`src/rtl/ps2_mouse_tracker.sv`:
```
// ps2_mouse_tracker
// Turns the stream of 3-byte PS/2 mouse packets into an absolute cursor position, clamped to the
// screen, plus level button outputs.
//
// Ports:
//   clk, reset          system clock; synchronous active-high reset
//   rx_valid, rx_data   one-cycle byte strobe and byte from the PS/2 receiver
//   x, y                cursor column/row (0,0 = top-left), clamped to the screen
//   button_left/right/middle  button levels, updated only when a packet completes
//   packet_done         one-cycle pulse: x/y/buttons just updated
//   sync_error          one-cycle pulse: bad status byte dropped or partial packet timed out
module ps2_mouse_tracker #(
  parameter int unsigned SCREEN_W = 640,
  parameter int unsigned SCREEN_H = 480,
  parameter int unsigned X_W      = 10,
  parameter int unsigned Y_W      = 9,
  parameter int unsigned INIT_X   = 320,
  parameter int unsigned INIT_Y   = 240,
  parameter int unsigned TIMEOUT  = 100000
) (
  input  logic           clk,
  input  logic           reset,
  input  logic           rx_valid,
  input  logic [7:0]     rx_data,
  output logic [X_W-1:0] x,
  output logic [Y_W-1:0] y,
  output logic           button_left,
  output logic           button_right,
  output logic           button_middle,
  output logic           packet_done,
  output logic           sync_error
);

  // Two spare bits of headroom so the signed sum never wraps before clamping.
  localparam int unsigned AW = ((X_W > Y_W) ? X_W : Y_W) + 2;
  localparam int unsigned TW = $clog2(TIMEOUT + 1);

  typedef enum logic [1:0] {StByte0, StByte1, StByte2} state_e;

  state_e         state_q, state_d;
  // Status byte minus the always-one sync bit: {yovf, xovf, ysign, xsign, m, r, l}.
  logic [6:0]     status_q, status_d;
  logic [7:0]     dx_lo_q, dx_lo_d;
  logic [TW-1:0]  timer_q, timer_d;
  logic [X_W-1:0] x_q, x_d;
  logic [Y_W-1:0] y_q, y_d;
  logic [2:0]     btn_q, btn_d;
  logic           packet_done_q, packet_done_d;
  logic           sync_error_q, sync_error_d;

  logic [8:0]     dx9, dy9;
  logic [AW-1:0]  dx_ext, dy_ext, x_ext, y_ext, x_sum, y_sum;
  logic [X_W-1:0] x_new;
  logic [Y_W-1:0] y_new;

  // New position from the latched status/dx and the third byte currently on rx_data.
  always_comb begin
    dx9    = status_q[5] ? 9'd0 : {status_q[3], dx_lo_q};
    dy9    = status_q[6] ? 9'd0 : {status_q[4], rx_data};
    dx_ext = {{(AW-9){dx9[8]}}, dx9};
    dy_ext = {{(AW-9){dy9[8]}}, dy9};
    x_ext  = {{(AW-X_W){1'b0}}, x_q};
    y_ext  = {{(AW-Y_W){1'b0}}, y_q};
    x_sum  = x_ext + dx_ext;
    // PS/2 reports +dy as upward motion, screen rows grow downward.
    y_sum  = y_ext - dy_ext;

    if (x_sum[AW-1]) begin
      x_new = '0;
    end else if (x_sum > AW'(SCREEN_W - 1)) begin
      x_new = X_W'(SCREEN_W - 1);
    end else begin
      x_new = x_sum[X_W-1:0];
    end

    if (y_sum[AW-1]) begin
      y_new = '0;
    end else if (y_sum > AW'(SCREEN_H - 1)) begin
      y_new = Y_W'(SCREEN_H - 1);
    end else begin
      y_new = y_sum[Y_W-1:0];
    end
  end

  always_comb begin
    state_d       = state_q;
    status_d      = status_q;
    dx_lo_d       = dx_lo_q;
    timer_d       = '0;
    x_d           = x_q;
    y_d           = y_q;
    btn_d         = btn_q;
    packet_done_d = 1'b0;
    sync_error_d  = 1'b0;

    case (state_q)
      StByte0: begin
        if (rx_valid) begin
          if (rx_data[3]) begin
            status_d = {rx_data[7:4], rx_data[2:0]};
            state_d  = StByte1;
          end else begin
            // Not a status byte: drop it and keep hunting for one.
            sync_error_d = 1'b1;
          end
        end
      end
      StByte1, StByte2: begin
        if (rx_valid) begin
          // An arriving byte beats a simultaneous timeout.
          if (state_q == StByte1) begin
            dx_lo_d = rx_data;
            state_d = StByte2;
          end else begin
            x_d           = x_new;
            y_d           = y_new;
            btn_d         = status_q[2:0];
            packet_done_d = 1'b1;
            state_d       = StByte0;
          end
        end else if (timer_q == TW'(TIMEOUT - 1)) begin
          // This idle cycle brings the gap to TIMEOUT: abandon the packet.
          sync_error_d = 1'b1;
          state_d      = StByte0;
        end else begin
          timer_d = timer_q + TW'(1);
        end
      end
      default: begin
        state_d = StByte0;
      end
    endcase
  end

  always_ff @(posedge clk) begin
    if (reset) begin
      state_q       <= StByte0;
      status_q      <= '0;
      dx_lo_q       <= '0;
      timer_q       <= '0;
      x_q           <= X_W'(INIT_X);
      y_q           <= Y_W'(INIT_Y);
      btn_q         <= '0;
      packet_done_q <= 1'b0;
      sync_error_q  <= 1'b0;
    end else begin
      state_q       <= state_d;
      status_q      <= status_d;
      dx_lo_q       <= dx_lo_d;
      timer_q       <= timer_d;
      x_q           <= x_d;
      y_q           <= y_d;
      btn_q         <= btn_d;
      packet_done_q <= packet_done_d;
      sync_error_q  <= sync_error_d;
    end
  end

  assign x             = x_q;
  assign y             = y_q;
  assign button_left   = btn_q[0];
  assign button_right  = btn_q[1];
  assign button_middle = btn_q[2];
  assign packet_done   = packet_done_q;
  assign sync_error    = sync_error_q;

endmodule

```
`config.mk`:
```
export PLATFORM = ihp-sg13g2
export DESIGN_NAME = ps2_mouse_tracker
export DESIGN_NICKNAME = d
export VERILOG_FILES = /design/src/rtl/ps2_mouse_tracker.sv
export SDC_FILE = /design/constraint.sdc
export NUM_CORES = 1
export LEC_CHECK = 0
export ABC_AREA = 1
export ABC_CLOCK_PERIOD_IN_PS = 3700
export BUFFER_PORTS_ARGS = -buffer_cell sg13g2_buf_2
export CORE_AREA = 18 18 138 141
export CTS_CLUSTER_SIZE = 6
export DETAILED_ROUTE_END_ITERATION = 6
export DIE_AREA = 0 0 156 159
export SLEW_MARGIN = 20
export SYNTH_ARGS = -nofsm -noshare
export SYNTH_HDL_FRONTEND = slang
export SYNTH_SLANG_ARGS = --single-unit
```
`constraint.sdc`:
```
create_clock -name clk -period 3.7 [get_ports clk]
set_input_delay 0.37 -clock clk [delete_from_list [all_inputs] [get_ports clk]]
set_output_delay 0.37 -clock clk [all_outputs]
set_load 0.005 [all_outputs]
```
==> out/results.txt, run 1 <==
First-pass GRT wire length -> 16,770 µm
Leading cell types in the layout, fill and taps excluded -> nand2_1 (78), dfrbpq_1 (58), tiehi (58)
Area Overhead vs Synth -> 19.36%
Post-CTS Setup Inserts -> 0
PortBufs -> 34
Fmax -> 503.9 MHz
RSZ-0062 raised after global routing -> no
Post-route Metal2 wirelength -> 5470 µm
Clock tree root driver cell -> buf_4
Worst slew margin -> 0.8827
Mux cell area share after synthesis -> 0
Hold-fix buffer count after cts -> 0
Yosys top cell by area -> dfrbpq_1
Crit. End Element -> flip-flop
Ratio of cells with drive above 1 in the final layout -> 0.2063
Via count -> 2,785
Initial antenna violation count -> 0
TNS Setup -> 0 ps
Number of vias per cell -> 5.177
Synth Warn # -> 1
Taps Inserted -> 0
Crit Reg-Reg Startpoint -> status_q[5]$_SDFFE_PP0P_
Status -> finished, violations left
Clock Latency Late Sink -> 320 ps
Crit Path Category -> reg2reg
Drt initial violations -> 146
Reg2Reg Depth -> 24
Fin crit share -> 0.5364
Critical Path End -> x[2]$_SDFFE_PP0P_
CP Launch Point -> status_q[5]$_SDFFE_PP0P_
Worst slack, placed -> 1689 ps
Post-Syn Area per Cell -> 14.37 µm²
Simple-gate share of the synthesized area -> 0.2946
Tot Pwr -> 1.510 mW
Distinct cells, synth -> 29
Core area -> 0.01446 mm²
Final net count -> 545
Hpwl dp -> 7873 µm
Wire length per cell -> 18.40 µm
Share of the synthesized area in the top cell type -> 0.4707
CTS buffer count -> 17
Final Hold Fails -> 0
WP data arrival -> 2180 ps
GP Congestion -> 0.4822
Worst-path maximum fanout -> 8
Die X -> 156 µm
Placed cell count -> 515
Post-Syn Instances -> 420
DIE AREA -> 0.02480 mm²
Starting Density -> 0.4175
Dominant cells by area after synthesis -> dfrbpq_1 (47%), nand2_1 (9.4%), a21oi_1 (6.3%), nand2_2 (5.8%), o21ai_1 (3.5%)
Req. time, crit path -> 3900 ps
Drt pass-1 iters -> 4
Max layer used -> Metal4
Hold Path Stages -> 2
Number of global-route vias before repair -> 2,849
Largest net degree at the start of global routing -> 17
Part of the Yosys area used for sequential elements -> 0.4707
Violated checks -> max-fanout violations
Pwr/cell area -> 209.6 mW/mm²
Post-route ant nets -> 0
Metal3 routed WL -> 4208 µm
CTS clk-pin slew, worst paths -> 30 ps
Crit Reg-Reg Endpoint -> x[2]$_SDFFE_PP0P_
Post-synthesis xor/xnor area fraction -> 0.05050
Io pins -> 35
Maximum vdd ir drop -> 3.594 mV
Tightest Pin Transition -> 294.2 ps
Number of gates resized after cts -> 0
Final worst-path setup slack -> 1715 ps
Die Height -> 159 µm
Pins over their fanout limit -> 1
Main combinational cell family by area after synthesis -> simple AND/OR/NAND/NOR gates
Slew Viols, Final -> 0
Clk buf depth -> 2
Min-delay worst type -> in2reg
Compound-Gate Fraction of Synth Area -> 0.1163
Final clock skew -> 4.308 ps
CTS tree -> done
Drt drc -> 0
Antenna cells -> 0
Final min period -> 1985 ps
Cell Rows -> 32
Commonest non-fill, non-tap cell in the layout -> nand2_1
H-tree depth -> 4
Global-route congestion overflow total -> 0
Hold_ws -> 229.1 ps
Yosys reg bits -> 58
Metal4 WL -> 220 µm
# clock sinks -> 58
Setup-failing EPs final -> 0
Global Route Usage Sum -> 0.05842
Final wirelength -> 9899 µm
Leakage -> 479.4 nW
Mapped Area -> 0.006037 mm²
CP startpoint kind -> flip-flop
Max-cap viol count -> 0
Post-layout instance count excluding filler cells -> 538
Worst R2R Setup Slack -> 1720 ps
cells in the mapped netlist, drive strengths merged:
cell type / count
nand2: 110
dfrbpq: 58
a21oi: 49
inv: 48
nor2: 35
o21ai: 23
nor3: 21
nand3: 18
nor2b: 13
xnor2: 13
buf: 12
xor2: 8
and2: 2
nand2b: 2
nand3b: 2
nor4: 2
a22oi: 1
and3: 1
nand4: 1
tiehi: 1
routing by layer:
layer   up-vias  GRT usage
Metal1     1565          -
Metal2     1164     0.1449
Metal3       56    0.09302
Metal4        0  0.0008991
Metal5        -          0
critical path: stages (launching register included):
cell,delay [ps]
dfrbpq_1,220
inv_8,30
buf_1,130
nand3_1,170
o21ai_1,170
nand2_1,90
nand2_2,50
nand2_2,50
nand2_2,40
nand2_2,50
nand2_2,50
nand2_2,50
nand2_2,50
nand2_2,50
nand2_2,60
nand2_2,60
nand2_2,50
nand2_2,50
nand2_2,40
nand2_2,50
nand2_2,50
nand2_2,100
nand2_1,60
nand2_1,70
a21oi_2,60
per-stage QoR:
stage / cell area [µm²] / utilization
after floorplan: 6450 / -
after global placement: 6780 / 0.4690
after detailed placement: 6780 / 0.4690
after CTS: 7205 / 0.4984
after global routing: 7205 / 0.4984
final: 7205 / 0.4984
cell type report:
| cell class | instances | area [µm²] |
|---|---|---|
| clock buffer | 17 | 391.9 |
| clock inverter | 6 | 32.66 |
| fill | 900 | 7252 |
| inverter | 48 | 308.4 |
| multi-input combinational | 301 | 2785 |
| sequential | 58 | 2841 |
| tie | 58 | 420.9 |
| timing repair buffer | 50 | 424.6 |
registers in the layout (all words and copies together), names as in the netlist:
name	flops
btn_q	3
packet_done	1
x	10
status_q	7
y	9
timer_q	17
dx_lo_q	8
sync_error	1
state_q	2
worst min-delay path by stage:
stage,to,slack [ps],start
final,state_q[0]$_SDFFE_PP0P_,230,reset
after global routing,state_q[0]$_SDFFE_PP0P_,210,reset
after CTS,state_q[0]$_SDFFE_PP0P_,220,reset
after detailed placement,timer_q[0]$_SDFF_PP0_,260,timer_q[0]$_SDFF_PP0_
after global placement,timer_q[0]$_SDFF_PP0_,260,timer_q[0]$_SDFF_PP0_
after floorplan,timer_q[0]$_SDFF_PP0_,250,timer_q[0]$_SDFF_PP0_
logic make-up (layout without fill, tap and decap cells):
family | Yosys count | count (layout)
AND/OR/NAND/NOR | 207 | 207
AO/OA/AOI/OAI | 73 | 73
buffers and inverters | 60 | 121
flip-flops | 58 | 58
XOR/XNOR | 21 | 21
other | 1 | 58
power breakdown:
group | internal [mW] | switching [mW]
Clock | 0.330 | 0.188
Sequential | 0.863 | 0.00916
Combinational | 0.0443 | 0.0757
Power figures use the tool's default switching activity.
==> run 2, diff against run 1 <==
- ABC_CLOCK_PERIOD_IN_PS: 3700 -> 1800
- clock period: 3.7 -> 1.8 ns (I/O delays scaled with it)
==> run 2 against run 1 <==
Compared with the run above:
- critical path depth decreased by 1
- worst hold slack got worse by 190 ps
- clock-buffer cell count unchanged
- final cell count increased by 5.2%
- cell area increased by 4.7%
- critical endpoint is now y[0]$_SDFFE_PP0P_
- die area unchanged
- sequential power increased by 110%
- wire length increased by 3.9%
- power increased by 110%
- register-to-register slack got worse by 1700 ps
- the run still ends with max-fanout violations unresolved
- global-route usage decreased by 0.052 points
- clock power increased by 100%
==> out/results.txt, run 2 (same netlist as run 1, synthesis figures left out) <==
Commonest non-fill, non-tap cell in the layout -> tiehi
Hpwl dp -> 7810 µm (-0.79%)
Global-route congestion overflow total -> 0 (unchanged)
Global Route Usage Sum -> 0.05791 (-0.0005188)
Tightest Pin Transition -> 266.1 ps (-28.16 ps)
Drt initial violations -> 131 (-10%)
H-tree depth -> 4 (unchanged)
Fillers -> 883 (-1.9%)
Worst Hold End -> state_q[0]$_SDFFE_PP0P_
Core area -> 0.01446 mm² (unchanged)
Cell Rows -> 32 (unchanged)
Violated checks -> max-fanout violations
Pins over their fanout limit -> 1 (unchanged)
Hold-fix buffer count after cts -> 0 (unchanged)
Slew Viols, Final -> 0 (unchanged)
Leading cell types in the layout, fill and taps excluded -> tiehi (58), nand2_1 (56), nand2_2 (54), dfrbpq_1 (54), inv_1 (42)
Biggest register -> timer_q
Fmax -> 575.7 MHz (+14%)
RSZ-0062 raised after global routing -> yes
Antenna cells -> 0 (unchanged)
Die X -> 156 µm (unchanged)
Area Overhead vs Synth -> 24.95%
WP data arrival -> 1950 ps (-230 ps)
Tot Pwr -> 3.132 mW (+110%)
Ratio of cells with drive above 1 in the final layout -> 0.2562 (+0.04986)
Wire length per cell -> 18.17 µm (-1.3%)
Number of vias per cell -> 5.060 (-2.3%)
Final wirelength -> 10,280 µm (+3.9%)
Io pins -> 35 (unchanged)
Worst-path maximum fanout -> 5 (-3)
Die Height -> 159 µm (unchanged)
Fin crit share -> 0.9650 (+0.4286)
Final net count -> 573 (+5.1%)
Drt drc -> 0 (unchanged)
Pwr/cell area -> 415.2 mW/mm² (+98%)
CP startpoint kind -> flip-flop
CTS tree -> done
Finished Cell Area -> 0.007542 mm² (+4.7%)
Crit Path Category -> reg2reg
Multi-input gate area -> 0.002881 mm² (+3.5%)
Crit. End Element -> flip-flop
Final min period -> 1737 ps (-247.6 ps)
Number of global-route vias before repair -> 2,805 (-1.5%)
Taps Inserted -> 0 (unchanged)
Clock Latency Late Sink -> 330 ps (about the same)
Req. time, crit path -> 2010 ps (-1890 ps)
CTS buffer count -> 17 (unchanged)
Reg2Reg Depth -> 23 (-4.2%)
Maximum vdd ir drop -> 5.372 mV (+49%)
Max-cap viol count -> 0 (unchanged)
Crit Reg-Reg Startpoint -> status_q[6]$_SDFFE_PP0P_
Status -> finished, violations left
Clock tree root driver cell -> buf_4
Largest net degree at the start of global routing -> 17 (unchanged)
Final Hold Fails -> 0 (unchanged)
Clk buf depth -> 2 (unchanged)
Setup-failing EPs final -> 0 (unchanged)
Placed cell areas -> 0.006838 mm² (+0.86%)
Min-delay worst type -> in2reg
Starting Density -> 0.4175 (unchanged)
Worst R2R Setup Slack -> 60 ps (-1650 ps)
Max reg flops -> 17 (unchanged)
Min-delay src -> reset
DIE AREA -> 0.02480 mm² (unchanged)
# clock sinks -> 58 (unchanged)
Crit Reg-Reg Endpoint -> y[0]$_SDFFE_PP0P_
Post-route ant nets -> 0 (unchanged)
Worst slew margin -> 0.8939 (+0.01123)
GP Congestion -> 0.4914 (+1.9%)
PortBufs -> 34 (unchanged)
Hold Path Stages -> 2 (unchanged)
Drt pass-1 iters -> 4 (unchanged)
Via count -> 2,864 (+2.8%)
CTS clk-pin slew, worst paths -> 30 ps (about the same)
Initial antenna violation count -> 0 (unchanged)
Register Area -> 0.002849 mm² (+0.26%)
Leakage -> 460.6 nW (-3.9%)
First-pass GRT wire length -> 16,560 µm (-1.2%)
Final clock skew -> 4.924 ps (+0.6152 ps)
## run 2: cell count changes in the layout (fill, tap and decap cells not counted), sizes merged
cell  change
buf      +28
## run 2: what timing repair did
action	CTS	global route
resized for setup	2	31
setup endpoints to repair	1	21
setup buffers	0	20
pin swaps	0	9
## run 2: metrics by stage
stage / setup slack [ps] / instances / utilization / hold slack [ps] / setup TNS, ps
floorplan: 186.2 / 477 / - / 245.2 / 0
global placement: 94.18 / 523 / 0.4730 / 258.7 / 0
detailed placement: -3.232 / 523 / 0.4730 / 278.0 / -3.232
CTS: 16.15 / 546 / 0.5028 / 23.81 / 0
global route: -82.62 / 566 / 0.5217 / 14.25 / -822.9
finish: 63.04 / 566 / 0.5217 / 42.63 / 0
## run 2: area by class of cell
class / count / area share
Inverter: 48 / 0.04138
Multi-Input combinational cell: 301 / 0.3820
Sequential cell: 58 / 0.3777
Clock inverter: 6 / 0.004330
Clock buffer: 17 / 0.05196
Timing Repair Buffer: 78 / 0.08684
Tie cell: 58 / 0.05581
## run 2: worst max path at each step
stage | cells after the start | slack, ps | end | from
final | 23 | 60 | y[0]$_SDFFE_PP0P_ | status_q[6]$_SDFFE_PP0P_
after CTS | 26 | 20 | timer_q[16]$_SDFF_PP0_ | timer_q[0]$_SDFF_PP0_
after global placement | 24 | 90 | x[2]$_SDFFE_PP0P_ | status_q[5]$_SDFFE_PP0P_
after global routing | 23 | -80 | y[3]$_SDFFE_PP0P_ | status_q[6]$_SDFFE_PP0P_
after detailed placement | 26 | -3 | timer_q[16]$_SDFF_PP0_ | timer_q[0]$_SDFF_PP0_
after floorplan | 23 | 190 | x[0]$_SDFFE_PP0P_ | status_q[5]$_SDFFE_PP0P_
## run 2: power breakdown
part	switching (mW)	internal [mW]	total, mW
logic	0.170	0.108	0.278
clock network	0.383	0.678	1.06
registers	0.0173	1.78	1.79
## run 2: critical path: stages (launching register included)
cell and delay (ps):
dfrbpq_2 210, inv_8 30, nand2_2 50, xnor2_1 110
nand2_1 50, o21ai_1 90, nand2_2 50, nand2_2 60
nand2_2 40, nand2_2 60, nand2_2 40, nand2_2 60
nand2_2 40, nand2_2 60, nand2_2 40, nand3_1 110
buf_1 110, nand2_2 40, nor2_2 40, nor2_2 60
buf_4 110, nand3_1 80, nand2_1 50, a21oi_1 60
## run 2: layer usage
layer | track usage | vias up | wire length, µm
Metal1 | - | 1623 | -
Metal2 | 0.1478 | 1217 | 5935
Metal3 | 0.08960 | 24 | 4208
Metal4 | 0 | 0 | 138
Metal5 | 0 | - | 0
==> run 3, diff against run 2 <==
- MAX_ROUTING_LAYER: default -> Metal4
==> run 3 against run 2 <==
Compared with the run above:
- the flow still finishes with violations (max-fanout violations)
- first-iteration DRC count decreased by 5.3%
- power barely moved
- register-to-register slack barely moved
- final cell count unchanged
- sequential share of layout area unchanged
- combinational power about the same
- cell area stayed put
- critical endpoint is now x[2]$_SDFFE_PP0P_
- clock skew shrank 0.79 ps
- setup slack hardly changed
- sequential cell count stayed put
==> out/results.txt, run 3 (same netlist as run 1, synthesis figures left out) <==
Worst Path Buf+Inv -> 1 (-2)
Starting Density -> 0.4175 (unchanged)
Fin util -> 0.5217 (unchanged)
Final net count -> 573 (unchanged)
Leading cell types in the layout, fill and taps excluded -> tiehi (58), nand2_1 (56), nand2_2 (54), dfrbpq_1 (54), inv_1 (42)
Number of vias per cell -> 5.067 (+0.14%)
PortBufs -> 34 (unchanged)
Largest net degree at the start of global routing -> 17 (unchanged)
Pwr/cell area -> 415.6 mW/mm² (about the same)
RSZ-0062 raised after global routing -> yes
Crit. End Element -> flip-flop
Crit Path Category -> reg2reg
Drt initial violations -> 124 (-5.3%)
Via count -> 2,868 (+0.14%)
Setup-failing EPs final -> 0 (unchanged)
Core area -> 0.01446 mm² (unchanged)
Taps Inserted -> 0 (unchanged)
CTS clk-pin slew, worst paths -> 30 ps (about the same)
Max reg flops -> 17 (unchanged)
Final min period -> 1737 ps (-0.3832 ps)
Metal4 WL -> 80 µm (-42%)
Violated checks -> max-fanout violations
Number of global-route vias before repair -> 2,833 (+1.0%)
Wire length per cell -> 18.14 µm (-0.17%)
Hold-fix buffer count after cts -> 0 (unchanged)
Min-delay src -> reset
Drt pass-1 iters -> 4 (unchanged)
Global Route Usage Sum -> 0.07987 (+0.02196)
Hpwl dp -> 7810 µm (unchanged)
Critical-path top delay cell -> dfrbpq_2
Final Hold Fails -> 0 (unchanged)
Area Overhead vs Synth -> 24.95% (unchanged)
Commonest non-fill, non-tap cell in the layout -> tiehi
CP startpoint kind -> flip-flop
Fmax -> 575.8 MHz (about the same)
Clock tree root driver cell -> buf_4
Fin crit share -> 0.9648 (about the same)
Leakage -> 460.6 nW (unchanged)
# clock sinks -> 58 (unchanged)
Post-layout instance count excluding filler cells -> 566 (unchanged)
Final wirelength -> 10,270 µm (-0.17%)
CTS tree -> done
Global-route congestion overflow total -> 0 (unchanged)
Placed cell count -> 523 (unchanged)
H-tree depth -> 4 (unchanged)
TNS Setup -> 0 ps (unchanged)
Cell Rows -> 32 (unchanged)
Clk buf depth -> 2 (unchanged)
Tightest Pin Transition -> 268.0 ps (+1.952 ps)
Post-route ant nets -> 0 (unchanged)
CTS buffer count -> 17 (unchanged)
DIE AREA -> 0.02480 mm² (unchanged)
CP Launch Point -> status_q[5]$_SDFFE_PP0P_
WP data arrival -> 1940 ps (about the same)
Ordered list of cells on the worst path -> inv_8 > nand3_1 > o21ai_1 > nand2_1 > nand2_2 > nand2_2 > nand2_2 > nand2_2 > nand2_2 > nand2_2 > nand2_2 > nand2_2 > nand2_2 > nand2_2 > nand2_2 > nand2_2 > nand2_2 > nand2_2 > nand2_2 > nand2_2 > nand2_2 > nand2_2 > a21oi_2
Drt drc -> 0 (unchanged)
Antenna cells -> 0 (unchanged)
Worst-path maximum fanout -> 8 (+3)
Die Height -> 159 µm (unchanged)
Delay-heaviest family, CP -> simple AND/OR/NAND/NOR gates
Max layer used -> Metal4
Min-delay worst type -> in2reg
Hold_ws -> 41.69 ps (-0.9368 ps)
Post-route Metal2 wirelength -> 5942 µm (+0.12%)
Worst slew margin -> 0.8931 (about the same)
Ratio of cells with drive above 1 in the final layout -> 0.2562 (unchanged)
Clock Latency Late Sink -> 330 ps (about the same)
Slew Viols, Final -> 0 (unchanged)
Pins over their fanout limit -> 1 (unchanged)
Status -> finished, violations left
Crit-path max cell delay -> 210 ps (about the same)
Initial antenna violation count -> 0 (unchanged)
Io pins -> 35 (unchanged)
Metal3 routed WL -> 4243 µm (+0.83%)
Most used cell, CP -> nand2_2
Final clock skew -> 4.135 ps (-0.7886 ps)
GP Congestion -> 0.6075 (+24%)
Crit Reg-Reg Startpoint -> status_q[5]$_SDFFE_PP0P_
Req. time, crit path -> 2000 ps (about the same)
Biggest register -> timer_q
Die X -> 156 µm (unchanged)
Maximum vdd ir drop -> 5.382 mV (+0.20%)
Max-cap viol count -> 0 (unchanged)
First-pass GRT wire length -> 16,610 µm (+0.30%)
## run 3: per-stage QoR
stage	setup slack (ps)	area [µm²]	power, mW
6_report	63.43	7542	3.135
5_1_grt	-82.61	7542	3.264
4_1_cts	16.15	7268	3.134
3_5_place_dp	-3.232	6838	2.057
3_3_place_gp	94.18	6838	2.051
2_1_floorplan	186.2	6450	1.991
## run 3: area by class of cell
class                           instances  area (µm²)
Clock buffer                           17       391.9
Clock inverter                          6       32.66
Fill cell                             883        6915
Inverter                               48       312.1
Multi-Input combinational cell        301        2881
Sequential cell                        58        2849
Tie cell                               58       420.9
Timing Repair Buffer                   78       655.0
## run 3: layer usage
metal   GRT usage  up-vias
Metal5          -        -
Metal4          0        0
Metal3    0.08974       19
Metal2     0.1473     1225
Metal1          -     1624
## run 3: path summary, 6_finish.rpt
kind,end,slack (ps),cells after the start
setup / recovery,x[2]$_SDFFE_PP0P_,60,23
hold / removal,state_q[1]$_SDFFE_PP0P_,40,2
hold reg to reg,status_q[4]$_SDFFE_PP0P_,300,2
setup reg to reg,x[2]$_SDFFE_PP0P_,60,23
## run 3: timing repair
item	in CTS	in global routing
resized for setup	2	31
hold endpoints to repair	0	0
setup endpoints to repair	1	21
setup buffers	0	20
pin swaps	0	9
## run 3: where the power goes
part	switching (mW)	internal, mW
Combinational	0.170	0.108
Sequential	0.0174	1.78
Clock	0.385	0.678
Total	0.573	2.56
